$ cat config.mk
export PLATFORM = ihp-sg13g2
export DESIGN_NAME = pic_command_sequencer_flat
export DESIGN_NICKNAME = d
export VERILOG_FILES = /design/src/rtl/pic_command_sequencer_if.sv /design/src/rtl/pic_command_sequencer.sv /design/src/flat_wrapper.sv
export SDC_FILE = /design/constraint.sdc
export NUM_CORES = 1
export LEC_CHECK = 0
export ABC_AREA = 1
export BUFFER_PORTS_ARGS = -buffer_cell sg13g2_buf_4
export CAP_MARGIN = 20
export CORE_ASPECT_RATIO = 1.4
export CORE_UTILIZATION = 54
export DETAILED_ROUTE_END_ITERATION = 12
export PLACE_DENSITY_LB_ADDON = 0.3
export SLEW_MARGIN = 20
export SYNTH_ARGS = -nofsm -noshare
export SYNTH_HDL_FRONTEND = slang
export SYNTH_SLANG_ARGS = --single-unit
$ cat constraint.sdc
create_clock -name clk -period 1.4 [get_ports clk]
set_clock_uncertainty 0.2 [all_clocks]
set_input_delay 0.14 -clock clk [delete_from_list [all_inputs] [get_ports clk]]
set_output_delay 0.14 -clock clk [all_outputs]
set_load 0.005 [all_outputs]
$ cat src/rtl/pic_command_sequencer_if.sv
// CPU write bus from Read_Write_Logic into the 8259 command sequencer.
interface pic_command_sequencer_if;
  logic       write_enable;
  logic       a0;
  logic [7:0] data_in;

  modport master (output write_enable, output a0, output data_in);
  modport slave  (input  write_enable, input  a0, input  data_in);
endinterface

$ cat src/rtl/pic_command_sequencer.sv
// 8259 ICW/OCW command sequencer: walks ICW1..ICW4, then decodes OCW1-3 into
// the registered configuration consumed by the rest of the PIC.
module pic_command_sequencer #(
  parameter logic [7:0] RESET_MASK = 8'hFF,
  parameter logic [7:0] INIT_MASK  = 8'h00
) (
  input  logic                          clk,
  input  logic                          reset,
  pic_command_sequencer_if.slave        i_cpu,
  output logic                          o_init_done,
  output logic                          o_ltim,
  output logic                          o_sngl,
  output logic [4:0]                    o_vector_base,
  output logic [7:0]                    o_slave_reg,
  output logic                          o_aeoi,
  output logic [7:0]                    o_irq_mask,
  output logic                          o_rotate_mode,
  output logic                          o_eoi_pulse,
  output logic                          o_eoi_specific,
  output logic [2:0]                    o_eoi_level,
  output logic [1:0]                    o_reading_status
);

  localparam logic [2:0] S_IDLE      = 3'd0;
  localparam logic [2:0] S_WAIT_ICW2 = 3'd1;
  localparam logic [2:0] S_WAIT_ICW3 = 3'd2;
  localparam logic [2:0] S_WAIT_ICW4 = 3'd3;
  localparam logic [2:0] S_READY     = 3'd4;

  localparam logic [1:0] RS_IRR = 2'b01;
  localparam logic [1:0] RS_ISR = 2'b10;

  logic [2:0] r_state, w_state_nxt;
  logic       r_we_d;
  logic       r_ic4, w_ic4_nxt;
  logic       r_init_done, w_init_done_nxt;
  logic       r_ltim, w_ltim_nxt;
  logic       r_sngl, w_sngl_nxt;
  logic [4:0] r_vector_base, w_vector_base_nxt;
  logic [7:0] r_slave_reg, w_slave_reg_nxt;
  logic       r_aeoi, w_aeoi_nxt;
  logic [7:0] r_irq_mask, w_irq_mask_nxt;
  logic       r_rotate_mode, w_rotate_mode_nxt;
  logic       r_eoi_pulse, w_eoi_pulse_nxt;
  logic       r_eoi_specific, w_eoi_specific_nxt;
  logic [2:0] r_eoi_level, w_eoi_level_nxt;
  logic [1:0] r_reading_status, w_reading_status_nxt;

  logic       w_accept;
  logic [7:0] w_d;

  // A write counts once per rising edge of the level strobe.
  assign w_accept = i_cpu.write_enable & ~r_we_d;
  assign w_d      = i_cpu.data_in;

  always_ff @(posedge clk) begin
    if (reset) begin
      r_state          <= S_IDLE;
      r_we_d           <= 1'b0;
      r_ic4            <= 1'b0;
      r_init_done      <= 1'b0;
      r_ltim           <= 1'b0;
      r_sngl           <= 1'b1;
      r_vector_base    <= 5'd0;
      r_slave_reg      <= 8'd0;
      r_aeoi           <= 1'b0;
      r_irq_mask       <= RESET_MASK;
      r_rotate_mode    <= 1'b0;
      r_eoi_pulse      <= 1'b0;
      r_eoi_specific   <= 1'b0;
      r_eoi_level      <= 3'd0;
      r_reading_status <= RS_IRR;
    end else begin
      r_state          <= w_state_nxt;
      r_we_d           <= i_cpu.write_enable;
      r_ic4            <= w_ic4_nxt;
      r_init_done      <= w_init_done_nxt;
      r_ltim           <= w_ltim_nxt;
      r_sngl           <= w_sngl_nxt;
      r_vector_base    <= w_vector_base_nxt;
      r_slave_reg      <= w_slave_reg_nxt;
      r_aeoi           <= w_aeoi_nxt;
      r_irq_mask       <= w_irq_mask_nxt;
      r_rotate_mode    <= w_rotate_mode_nxt;
      r_eoi_pulse      <= w_eoi_pulse_nxt;
      r_eoi_specific   <= w_eoi_specific_nxt;
      r_eoi_level      <= w_eoi_level_nxt;
      r_reading_status <= w_reading_status_nxt;
    end
  end

  always_comb begin
    w_state_nxt          = r_state;
    w_ic4_nxt            = r_ic4;
    w_init_done_nxt      = r_init_done;
    w_ltim_nxt           = r_ltim;
    w_sngl_nxt           = r_sngl;
    w_vector_base_nxt    = r_vector_base;
    w_slave_reg_nxt      = r_slave_reg;
    w_aeoi_nxt           = r_aeoi;
    w_irq_mask_nxt       = r_irq_mask;
    w_rotate_mode_nxt    = r_rotate_mode;
    w_eoi_pulse_nxt      = 1'b0;
    w_eoi_specific_nxt   = r_eoi_specific;
    w_eoi_level_nxt      = r_eoi_level;
    w_reading_status_nxt = r_reading_status;

    if (w_accept) begin
      // ICW1 restarts initialisation from any state.
      if (!i_cpu.a0 && w_d[4]) begin
        w_ltim_nxt           = w_d[3];
        w_sngl_nxt           = w_d[1];
        w_ic4_nxt            = w_d[0];
        w_irq_mask_nxt       = INIT_MASK;
        w_rotate_mode_nxt    = 1'b0;
        w_aeoi_nxt           = 1'b0;
        w_slave_reg_nxt      = 8'd0;
        w_reading_status_nxt = RS_IRR;
        w_init_done_nxt      = 1'b0;
        w_state_nxt          = S_WAIT_ICW2;
      end else begin
        case (r_state)
          S_WAIT_ICW2: if (i_cpu.a0) begin
            w_vector_base_nxt = w_d[7:3];
            if (!r_sngl) begin
              w_state_nxt = S_WAIT_ICW3;
            end else if (r_ic4) begin
              w_state_nxt = S_WAIT_ICW4;
            end else begin
              w_state_nxt     = S_READY;
              w_init_done_nxt = 1'b1;
            end
          end
          S_WAIT_ICW3: if (i_cpu.a0) begin
            w_slave_reg_nxt = w_d;
            if (r_ic4) begin
              w_state_nxt = S_WAIT_ICW4;
            end else begin
              w_state_nxt     = S_READY;
              w_init_done_nxt = 1'b1;
            end
          end
          S_WAIT_ICW4: if (i_cpu.a0) begin
            w_aeoi_nxt      = w_d[1];
            w_state_nxt     = S_READY;
            w_init_done_nxt = 1'b1;
          end
          S_READY: begin
            if (i_cpu.a0) begin
              w_irq_mask_nxt = w_d;
            end else if (!w_d[3]) begin
              // OCW2: D5 = EOI, D6 = specific, D7 = rotate (with EOI, or alone as 100).
              if (w_d[5]) begin
                w_eoi_pulse_nxt    = 1'b1;
                w_eoi_specific_nxt = w_d[6];
                if (w_d[6]) w_eoi_level_nxt = w_d[2:0];
              end
              if (w_d[7] && (w_d[5] || !w_d[6])) w_rotate_mode_nxt = 1'b1;
              if (w_d[7:5] == 3'b000) w_rotate_mode_nxt = 1'b0;
            end else if (w_d[1]) begin
              w_reading_status_nxt = w_d[0] ? RS_ISR : RS_IRR;
            end
          end
          default: ;
        endcase
      end
    end
  end

  assign o_init_done      = r_init_done;
  assign o_ltim           = r_ltim;
  assign o_sngl           = r_sngl;
  assign o_vector_base    = r_vector_base;
  assign o_slave_reg      = r_slave_reg;
  assign o_aeoi           = r_aeoi;
  assign o_irq_mask       = r_irq_mask;
  assign o_rotate_mode    = r_rotate_mode;
  assign o_eoi_pulse      = r_eoi_pulse;
  assign o_eoi_specific   = r_eoi_specific;
  assign o_eoi_level      = r_eoi_level;
  assign o_reading_status = r_reading_status;

endmodule
$ cat src/flat_wrapper.sv
// flat-port wrapper written by rule: the top's interface ports become plain ports
module pic_command_sequencer_flat 
#(
  parameter logic [7:0] RESET_MASK = 8'hFF,
  parameter logic [7:0] INIT_MASK  = 8'h00
)
  (clk, reset, o_init_done, o_ltim, o_sngl, o_vector_base, o_slave_reg, o_aeoi, o_irq_mask, o_rotate_mode, o_eoi_pulse, o_eoi_specific, o_eoi_level, o_reading_status, i_cpu_write_enable, i_cpu_a0, i_cpu_data_in);
  pic_command_sequencer_if i_cpu_i ();
  input  logic clk;
  input  logic reset;
  output logic o_init_done;
  output logic o_ltim;
  output logic o_sngl;
  output logic [4:0] o_vector_base;
  output logic [7:0] o_slave_reg;
  output logic o_aeoi;
  output logic [7:0] o_irq_mask;
  output logic o_rotate_mode;
  output logic o_eoi_pulse;
  output logic o_eoi_specific;
  output logic [2:0] o_eoi_level;
  output logic [1:0] o_reading_status;
  input wire logic [$bits(i_cpu_i.write_enable)-1:0] i_cpu_write_enable;
  input wire logic [$bits(i_cpu_i.a0)-1:0] i_cpu_a0;
  input wire logic [$bits(i_cpu_i.data_in)-1:0] i_cpu_data_in;
  assign i_cpu_i.write_enable = i_cpu_write_enable;
  assign i_cpu_i.a0 = i_cpu_a0;
  assign i_cpu_i.data_in = i_cpu_data_in;
  pic_command_sequencer #(.RESET_MASK(RESET_MASK), .INIT_MASK(INIT_MASK)) u_core (.clk(clk), .reset(reset), .i_cpu(i_cpu_i), .o_init_done(o_init_done), .o_ltim(o_ltim), .o_sngl(o_sngl), .o_vector_base(o_vector_base), .o_slave_reg(o_slave_reg), .o_aeoi(o_aeoi), .o_irq_mask(o_irq_mask), .o_rotate_mode(o_rotate_mode), .o_eoi_pulse(o_eoi_pulse), .o_eoi_specific(o_eoi_specific), .o_eoi_level(o_eoi_level), .o_reading_status(o_reading_status));
endmodule
$ cat ihp-sg13g2_excerpts/config.mk
# Excerpt of ihp-sg13g2/config.mk
# A value set with ?= is a default, which the design's own settings replace.
export DONT_USE_CELLS += \
sg13g2_lgcp_1 \
sg13g2_sighold \
sg13g2_slgcp_1 \
sg13g2_dfrbp_2
export IO_PLACER_V ?= Metal2
export IO_PLACER_H ?= Metal3
export CORE_MARGIN ?= 17.5
export PLACE_DENSITY ?= 0.65
export MIN_ROUTING_LAYER    ?= Metal2
export MAX_ROUTING_LAYER    ?= Metal5
$ cat ihp-sg13g2_excerpts/tech.lef
# Excerpt of ihp-sg13g2/lef/sg13g2_tech.lef
LAYER Metal2
  TYPE ROUTING ;
  DIRECTION VERTICAL ;
  PITCH 0.48 ;
  WIDTH 0.20 ;
END Metal2
LAYER Metal3
  TYPE ROUTING ;
  DIRECTION HORIZONTAL ;
  PITCH 0.42 ;
  WIDTH 0.20 ;
END Metal3
LAYER Metal4
  TYPE ROUTING ;
  DIRECTION VERTICAL ;
  PITCH 0.48 ;
  WIDTH 0.20 ;
END Metal4
LAYER Metal5
  TYPE ROUTING ;
  DIRECTION HORIZONTAL ;
  PITCH 0.42 ;
  WIDTH 0.20 ;
END Metal5
# Excerpt of ihp-sg13g2/lef/sg13g2_stdcell.lef
SITE CoreSite
  CLASS CORE ;
  SIZE 0.48 BY 3.78 ;
END CoreSite
$ cat ihp-sg13g2_excerpts/setRC.tcl
# Excerpt of ihp-sg13g2/setRC.tcl
# kohm/um and pF/um, for estimates until the routed wires are extracted.
set_layer_rc -layer Metal2 -resistance 2.53519E-03 -capacitance 1.69121E-04
set_layer_rc -layer Metal3 -resistance 1.54329E-03 -capacitance 1.82832E-04
set_layer_rc -layer Metal4 -resistance 6.31424E-04 -capacitance 1.66454E-04
set_layer_rc -layer Metal5 -resistance 6.84051E-04 -capacitance 8.57431E-05
set_wire_rc -signal -resistance 2.07259E-03 -capacitance 1.73072E-04
set_wire_rc -clock -resistance 2.48603E-03 -capacitance 1.44812E-04
$ cat ihp-sg13g2_excerpts/cells.lib
/* Excerpt of the cell library that the flow read, with its values unchanged. Cells: for some kinds
   of gate, the type with the most instances after synthesis. It also covers part of the worst setup
   path after synthesis. Some of that path's arcs have their delay table, with only the index points
   near the path's slews and loads. Further tables are examples, with their first few index points
   only. Everything else is left out. */
/* ihp-sg13g2/lib/sg13g2_stdcell_typ_1p20V_25C.lib */
library (sg13g2_stdcell_typ_1p20V_25C) {
  delay_model : table_lookup;
  capacitive_load_unit (1,pf);
  leakage_power_unit : "1pW";
  time_unit : "1ns";
  voltage_unit : "1V";
  nom_temperature : 25;
  nom_voltage : 1.2;
  operating_conditions (sg13g2_stdcell_typ_1p20V_25C) {
    process : 1;
    temperature : 25;
    voltage : 1.2;
  }
  lu_table_template (TIMING_DELAY_7x7ds1) {
    variable_1 : input_net_transition;
    variable_2 : total_output_net_capacitance;
  }
  power_lut_template (passive_POWER_7x1ds1) {
    variable_1 : input_transition_time;
  }
  cell (sg13g2_a21oi_1) {
    area : 9.072;
    cell_leakage_power : 114.477;
    pin (Y) {
      direction : "output";
      function : "!((A1*A2)+B1)";
    }
    pin (A1) {
      direction : "input";
      capacitance : 0.00301392;
    }
    pin (A2) {
      direction : "input";
      capacitance : 0.00304949;
    }
    pin (B1) {
      direction : "input";
      capacitance : 0.00287829;
    }
  }
  cell (sg13g2_dfrbpq_1) {
    area : 48.9888;
    cell_leakage_power : 510.516;
    pin (Q) {
      direction : "output";
      function : "IQ";
      timing () {
        related_pin : "CLK";
        timing_sense : non_unate;
        timing_type : rising_edge;
        cell_fall (TIMING_DELAY_7x7ds1) {
          index_1 ("0.0186, 0.0966");
          index_2 ("0.001, 0.0234, 0.039");
          values ( \
            "0.154285, 0.209118, 0.243731", \
            "0.191894, 0.246853, 0.281603" \
          );
        }
      }
    }
    pin (CLK) {
      direction : "input";
      capacitance : 0.00276968;
      internal_power () {
        rise_power (passive_POWER_7x1ds1) {
          index_1 ("0.0186, 0.0966, 0.174");
          values ( \
            "0.0110468, 0.0106605, 0.0106869" \
          );
        }
      }
    }
    pin (D) {
      direction : "input";
      capacitance : 0.00141962;
    }
    pin (RESET_B) {
      direction : "input";
      capacitance : 0.00508666;
    }
    ff (IQ,IQN) {
      clear : "RESET_B'";
      clocked_on : "CLK";
      next_state : "D";
    }
  }
  cell (sg13g2_inv_1) {
    area : 5.4432;
    cell_leakage_power : 63.0032;
    pin (Y) {
      direction : "output";
      function : "!(A)";
    }
    pin (A) {
      direction : "input";
      capacitance : 0.00286745;
    }
  }
  cell (sg13g2_inv_4) {
    area : 10.8864;
    pin (Y) {
      direction : "output";
      function : "!(A)";
      timing () {
        related_pin : "A";
        timing_sense : negative_unate;
        timing_type : combinational;
        cell_rise (TIMING_DELAY_7x7ds1) {
          index_1 ("0.0186, 0.0966, 0.174");
          index_2 ("0.001, 0.0936, 0.156");
          values ( \
            "0.01671, 0.0844096, 0.127816", \
            "0.031066, 0.126824, 0.17191", \
            "0.0379709, 0.16034, 0.210845" \
          );
        }
        cell_fall (TIMING_DELAY_7x7ds1) {
          index_1 ("0.0186, 0.0966, 0.174");
          index_2 ("0.001, 0.0936");
          values ( \
            "0.0162646, 0.0721143", \
            "0.0319803, 0.117677", \
            "0.0399339, 0.151627" \
          );
        }
      }
    }
    pin (A) {
      direction : "input";
      capacitance : 0.0112211;
    }
  }
  cell (sg13g2_nand2_2) {
    area : 10.8864;
    pin (Y) {
      direction : "output";
      function : "!(A*B)";
      timing () {
        related_pin : "A";
        timing_sense : negative_unate;
        timing_type : combinational;
        cell_fall (TIMING_DELAY_7x7ds1) {
          index_1 ("0.0186, 0.0966");
          index_2 ("0.001, 0.0468");
          values ( \
            "0.027759, 0.128487", \
            "0.0486642, 0.169885" \
          );
        }
      }
    }
    pin (A) {
      direction : "input";
      capacitance : 0.00559162;
    }
    pin (B) {
      direction : "input";
      capacitance : 0.00571313;
    }
  }
  cell (sg13g2_nor3_2) {
    area : 16.3296;
    pin (Y) {
      direction : "output";
      function : "!(A+B+C)";
      timing () {
        related_pin : "C";
        timing_sense : negative_unate;
        timing_type : combinational;
        cell_fall (TIMING_DELAY_7x7ds1) {
          index_1 ("0.0186, 0.0966");
          index_2 ("0.001, 0.0468");
          values ( \
            "0.0219158, 0.0750388", \
            "0.0433905, 0.121461" \
          );
        }
      }
    }
    pin (A) {
      direction : "input";
      capacitance : 0.00575969;
    }
    pin (B) {
      direction : "input";
      capacitance : 0.0057518;
    }
    pin (C) {
      direction : "input";
      capacitance : 0.00557185;
    }
  }
}
Word level (Yosys, flattened, before mapping)
Index checks and enable logic that the tools add are counted.
{"block": "classes", "n_eq_ne": 10, "n_mux": 35, "bitwise_logic": 7, "reduce_logical": 26}
{"operator": "8-bit two-way mux", "count": 5}
{"operator": "3-bit two-way mux", "count": 6}
{"operator": "1-bit two-way mux", "count": 16}
{"operator": "5-bit AND reduction", "count": 3}
{"operator": "2-bit two-way mux", "count": 6}
{"operator": "6-bit AND reduction", "count": 2}
{"operator": "2-bit nonzero test", "count": 6}
{"operator": "3-bit by 2-bit != test with 1-bit output (second input constant)", "count": 3}
{"operator": "3-bit case mux with 3 select lines", "count": 1}
{"operator": "3-bit AND reduction", "count": 3}
{"operator": "7-bit AND reduction", "count": 1}
{"operator": "3-bit by 2-bit == test with 1-bit output (second input constant)", "count": 2}
{"operator": "1-bit NOT", "count": 6}
{"operator": "6-bit OR reduction", "count": 1}
{"operator": "2-bit by 1-bit != test with 1-bit output (second input constant)", "count": 2}
{"operator": "4-bit AND reduction", "count": 1}
{"operator": "4-bit nonzero test", "count": 1}
{"operator": "3-bit by 1-bit == test with 1-bit output (second input constant)", "count": 1}
{"operator": "3-bit == test (second input constant)", "count": 1}
{"operator": "3-bit logical NOT", "count": 1}
{"operator": "3-bit by 1-bit != test with 1-bit output (second input constant)", "count": 1}
{"operator": "1-bit case mux with 3 select lines", "count": 1}
{"operator": "3-bit nonzero test", "count": 1}
{"operator": "1-bit logical AND", "count": 2}
{"operator": "4 further kinds", "count": 5}
{"block": "word_totals", "register_bits": 38, "in_bits": 12, "out_inout_bits": 33, "elab_cells": 93}

Depth between registers and ports, before layout
{"block": "depth", "depth_word": 9, "ltp_mapped": 9, "mapped_depth_nobuf": 9}

Least setup slack after synthesis
No wires, ideal clock.
{"block": "synth_timing", "path_kind": "register to register", "start": "reg u_core.r_we_d", "end": "reg u_core.r_slave_reg[0], in the netlist u_core.o_slave_reg[0]", "setup_ns": 0.127, "arrival_ns": 0.798, "t_required_ns": 1.073, "slack_ns": 0.275, "stages_incl_launch_ff": 9, "n_path_buf": 0, "synth_period_minus_slack_ns": 1.125, "path_cell_list": "dfrbpq_1 inv_4 nand2_2 nor2_1 nand3_1 nand2_2 inv_4 nor2_2 nor3_2"}
{"block": "synth_via", "elab_chain_len": 3}
{"element": "start, declared", "line_no": "pic_command_sequencer.sv:34", "source": "logic r_we_d;"}
{"element": "start signal, assigned", "line_no": "pic_command_sequencer.sv:75", "source": "r_we_d <= i_cpu.write_enable;"}
{"element": "1-bit NOT", "line_no": "pic_command_sequencer.sv:53", "source": "assign w_accept = i_cpu.write_enable & ~r_we_d;"}
{"element": "1-bit bitwise AND", "line_no": "pic_command_sequencer.sv:53"}
{"element": "3-bit AND reduction (no line)"}
{"element": "end signal, assigned", "line_no": "pic_command_sequencer.sv:81", "source": "r_slave_reg <= w_slave_reg_nxt;"}
{"element": "end, declared", "line_no": "pic_command_sequencer.sv:40", "source": "logic [7:0] r_slave_reg, w_slave_reg_nxt;"}
No other way between the ends.
A chain may end at the register's enable or synchronous reset.

Final worst setup path
{"block": "layout_timing", "start": "in i_cpu_write_enable", "end": "reg u_core.r_eoi_level[1], in the netlist u_core.o_eoi_level[1]"}
{"block": "layout_via", "elab_chain_len": 2}
{"element": "start, declared", "line_no": "flat_wrapper.sv:23", "source": "input wire logic [$bits(i_cpu_i.write_enable)-1:0] i_cpu_write_enable;"}
{"element": "1-bit bitwise AND", "line_no": "pic_command_sequencer.sv:53"}
{"element": "7-bit AND reduction (no line)"}
{"element": "end signal, assigned", "line_no": "pic_command_sequencer.sv:87", "source": "r_eoi_level <= w_eoi_level_nxt;"}
{"element": "end, declared", "line_no": "pic_command_sequencer.sv:46", "source": "logic [2:0] r_eoi_level, w_eoi_level_nxt;"}
No other way between the ends.

The excerpt's cells in the synthesized netlist
{"cell": "dfrbpq_1", "count": 38, "area_um2": 1861.6}
{"cell": "inv_1", "count": 31, "area_um2": 168.7}
{"cell": "a21oi_1", "count": 27, "area_um2": 244.9}
{"cell": "nor3_2", "count": 7, "area_um2": 114.3}
{"cell": "inv_4", "count": 5, "area_um2": 54.4}
{"cell": "nand2_2", "count": 5, "area_um2": 54.4}
{"cell": "types not in the excerpt (15)", "count": 102, "area_um2": 869.1}
{"cell": "all cells", "count": 215, "area_um2": 3367.5}

Cell delays on the worst setup path before layout
No wires, ideal clock.
{"block": "synth_path_start", "path_kind": "register to register", "launch_clock_arrival_ns": 0.0000}
{"cell": "dfrbpq_1", "pins": "CLK->Q", "edges": "rise->fall", "in_slew_ns": 0.0000, "fanout": 1, "load_cap_pF": 0.0110, "arc_delay_ns": 0.1698, "t_out_ns": 0.1698}
{"cell": "inv_4", "pins": "A->Y", "edges": "fall->rise", "in_slew_ns": 0.0432, "fanout": 2, "load_cap_pF": 0.0086, "arc_delay_ns": 0.0275, "t_out_ns": 0.1974}
{"cell": "nand2_2", "pins": "A->Y", "edges": "rise->fall", "in_slew_ns": 0.0210, "fanout": 2, "load_cap_pF": 0.0087, "arc_delay_ns": 0.0454, "t_out_ns": 0.2428}
{"cell": "nor2_1", "pins": "B->Y", "edges": "fall->rise", "in_slew_ns": 0.0385, "fanout": 6, "load_cap_pF": 0.0202, "arc_delay_ns": 0.1575, "t_out_ns": 0.4003}
{"cell": "nand3_1", "pins": "A->Y", "edges": "rise->fall", "in_slew_ns": 0.1824, "fanout": 2, "load_cap_pF": 0.0077, "arc_delay_ns": 0.1374, "t_out_ns": 0.5376}
{"cell": "nand2_2", "pins": "A->Y", "edges": "fall->rise", "in_slew_ns": 0.1121, "fanout": 8, "load_cap_pF": 0.0324, "arc_delay_ns": 0.1060, "t_out_ns": 0.6437}
{"cell": "inv_4", "pins": "A->Y", "edges": "rise->fall", "in_slew_ns": 0.0889, "fanout": 8, "load_cap_pF": 0.0437, "arc_delay_ns": 0.0686, "t_out_ns": 0.7123}
{"cell": "nor2_2", "pins": "B->Y", "edges": "fall->rise", "in_slew_ns": 0.0506, "fanout": 1, "load_cap_pF": 0.0057, "arc_delay_ns": 0.0551, "t_out_ns": 0.7674}
{"cell": "nor3_2", "pins": "C->Y", "edges": "rise->fall", "in_slew_ns": 0.0474, "fanout": 1, "load_cap_pF": 0.0014, "arc_delay_ns": 0.0304, "t_out_ns": 0.7978}
{"block": "synth_path_end", "arrival_ns": 0.7978, "t_required_ns": 1.0727, "slack_ns": 0.2749}

==> impl_metrics.toml <==
[clocking]
cts_max_level = 3
clkSinkCount = 38
clock_latency_ns = 0.21
cts_tree = "built"
cts_max_path_buffers = 2
clk_pin_slew_worst_paths_ns = 0.04
numCtsBuffers = 9
cts_root_buf = "buf_4"

[grt]
grt_overflow = 0
antenna_found_initial = 0
grt_pass1_wl_um = 10430
grt_util_all_layers = 0.07532
grt_max_degree = 9
grt_pass1_vias = 1699

[power_and_ir_drop]
p_switching_w = 0.0003597
combPwrFrac = 0.090
p_int_w = 0.001805
pwr-share-seq = 0.687
swShare = 0.1661
peakVddDrop_mv = 3.557
p_clk_frac = 0.223
p_leak_nw = 114.9
p_per_area_nw_per_um2 = 465.7
total_power_w = 0.002165

[yosys]
synth_area_leader_cell = "dfrbpq_1"
synth_area_leaders = "dfrbpq_1 (55%), a21oi_1 (7.3%), o21ai_1 (5.7%), nor2_1 (5.2%), inv_1 (5.0%)"
yosysTopAreaCellShare = 0.5528
syn_avg_cell_area_um2 = 15.66
yosysSeqAreaShare = 0.5528
synth_area_um2 = 3368
syn-instance-count = 215
ys_types = 21
ys_seq_elements = 38
synth_warnings = 1

[worst_setup_path]
cp_slowest_stage_delay_ns = 0.35
cp.arrival_ns = 1.21
cp-end-kind = "register"
startpoint_type = "primary input"
worstPathCellList = "dlygate4sd3_1, buf_4, nand3_1, nor2_1, nand3_1, buf_4, nor2b_1, nor3_1"
cp.buffers_inverters = 3
required_ns = 1.28
critPathKind = "primary input to register"
crit_family = "buffers and inverters"
slowest_stage = "dlygate4sd3_1"
path_max_fanout = 6

[placed_design]
port_buffers = 44
placed_area_um2 = 4326
gp_congestion = 0.4786
preCtsSetupSlack_ns = 0.1096
place_hpwl_um = 5291

[sta]
worst_slack_ns = 0.07341
final.period_utilization = 0.9476
rsz0062_at_grt = "no"
setup_violations = 0
max_slew_margin = 0.9164
whs_ns = 0.02502
tightest_slew_ns = 0.2095
final.min_clock_period_ns = 1.327
max_freq_ghz = 0.7538
hold_violations = 0
slew_violations = 0
tns_ns = 0
drv_fanout = 0

[final_layout]
area_growth_pct = 38.04
final_nets = 336
fillCellCount = 276
drive_gt1_frac = 0.2623
final_cell_mix = "buf_4 (55), dfrbpq_1 (38), tiehi (38)"
n_antenna_cell = 0
register_area_um2 = 1862
postLayoutCellArea_um2 = 4648
multiInputGateArea_um2 = 1241
final_common_cell = "buf_4"

[floorplanning]
row_count = 24
num_tap_cells = 0
coreArea_um2 = 6009
start_util = 0.5604
fp.dieW_um = 101.7
dieArea_um2 = 13070
dieHeight_um = 128.4
io_pins = 45

[drt]
dr_wl_metal4_um = 275
wl_per_cell_um = 21.06
drt-metal2-wl_um = 3949
firstDrtPassIters = 4
avgViaCountPerCell = 5.157
finalWirelength_um = 6822
ant_nets = 0
wl_metal3_um = 2597
drc = 0
drtIter0Drc = 106
via_count = 1671

[run]
max_cap_viol_count = 0

[worst_hold_path]
min_path_type = "primary input to register"

[status]
status = "finished clean"
-- power by group through the flow --
stage | registers (W) | clock network (W) | logic (W)
2_1_floorplan | 0.00150 | 0 | 0.0000895
3_3_place_gp | 0.00150 | 0 | 0.000169
3_5_place_dp | 0.00150 | 0 | 0.000172
4_1_cts | 0.00149 | 0.000493 | 0.000191
5_1_grt | 0.00149 | 0.000534 | 0.000213
6_report | 0.00149 | 0.000483 | 0.000194
-- layout make-up --
cell class	instances	area share
Sequential cell	38	0.4005
Multi-Input combinational cell	135	0.2670
Timing Repair Buffer	66	0.1948
Tie cell	38	0.05933
Inverter	36	0.04801
Clock buffer	9	0.02810
Clock inverter	2	0.002342
-- cells by family (layout without fill, tap and decap cells) --
group	count (synthesis)	in the layout	share of synthesized area
AND/OR/NAND/NOR	86	86	0.2338
AO/OA/AOI/OAI	49	49	0.1336
buffers and inverters	41	113	0.07759
flip-flops	38	38	0.5528
other	1	38	0.002155
-- synthesized netlist by cell type --
library cell,count
nor2b_1,6
nor3_1,6
nand3_1,4
nor3_2,7
a21oi_1,27
inv_4,5
o21ai_1,21
and2_1,1
nand2b_1,3
nand3b_1,1
tiehi,1
buf_1,4
nand4_1,1
nand2_1,18
nand2_2,5
inv_1,31
a21oi_2,1
nor2_2,10
buf_2,1
dfrbpq_1,38
nor2_1,24
-- worst paths after layout --
kind                                              from                              endpoint  slack, ns  cells past startpoint
setup / recovery                    i_cpu_write_enable    u_core.o_eoi_level[1]$_SDFFE_PP0P_       0.07                      8
hold / removal                        i_cpu_data_in[4]     u_core.o_irq_mask[4]$_SDFFE_PP1P_       0.03                      3
setup reg to reg        u_core.r_state[0]$_SDFFE_PP0P_    u_core.o_eoi_level[1]$_SDFFE_PP0P_       0.15                      7
hold reg to reg   u_core.o_vector_base[3]$_SDFFE_PP0P_  u_core.o_vector_base[3]$_SDFFE_PP0P_       0.09                      2
-- tightest hold or removal path, cell delays in order --
cell     delay (ns)
buf_4          0.08
a21oi_1        0.10
o21ai_1        0.06
-- repair_timing --
| item | CTS | global route |
|---|---|---|
| hold endpoints to repair | 23 | 0 |
| setup buffers | 0 | 1 |
| hold buffers | 10 | 0 |
| gates resized for setup | 0 | 1 |
| setup endpoints to repair | 0 | 14 |
-- per-layer routing --
layer,vias up,part of all wire,global-route usage
Metal2,729,0.58,0.2304
Metal1,894,-,-
Metal3,48,0.38,0.09378
Metal5,-,0,0
Metal4,0,0.040,0
-- per-stage QoR --
stage	util	cells
after floorplan	-	252
after global placement	0.7198	302
after detailed placement	0.7198	302
after CTS	0.7705	323
after global routing	0.7736	324
final	0.7736	324
Power figures use the tool's default switching activity.
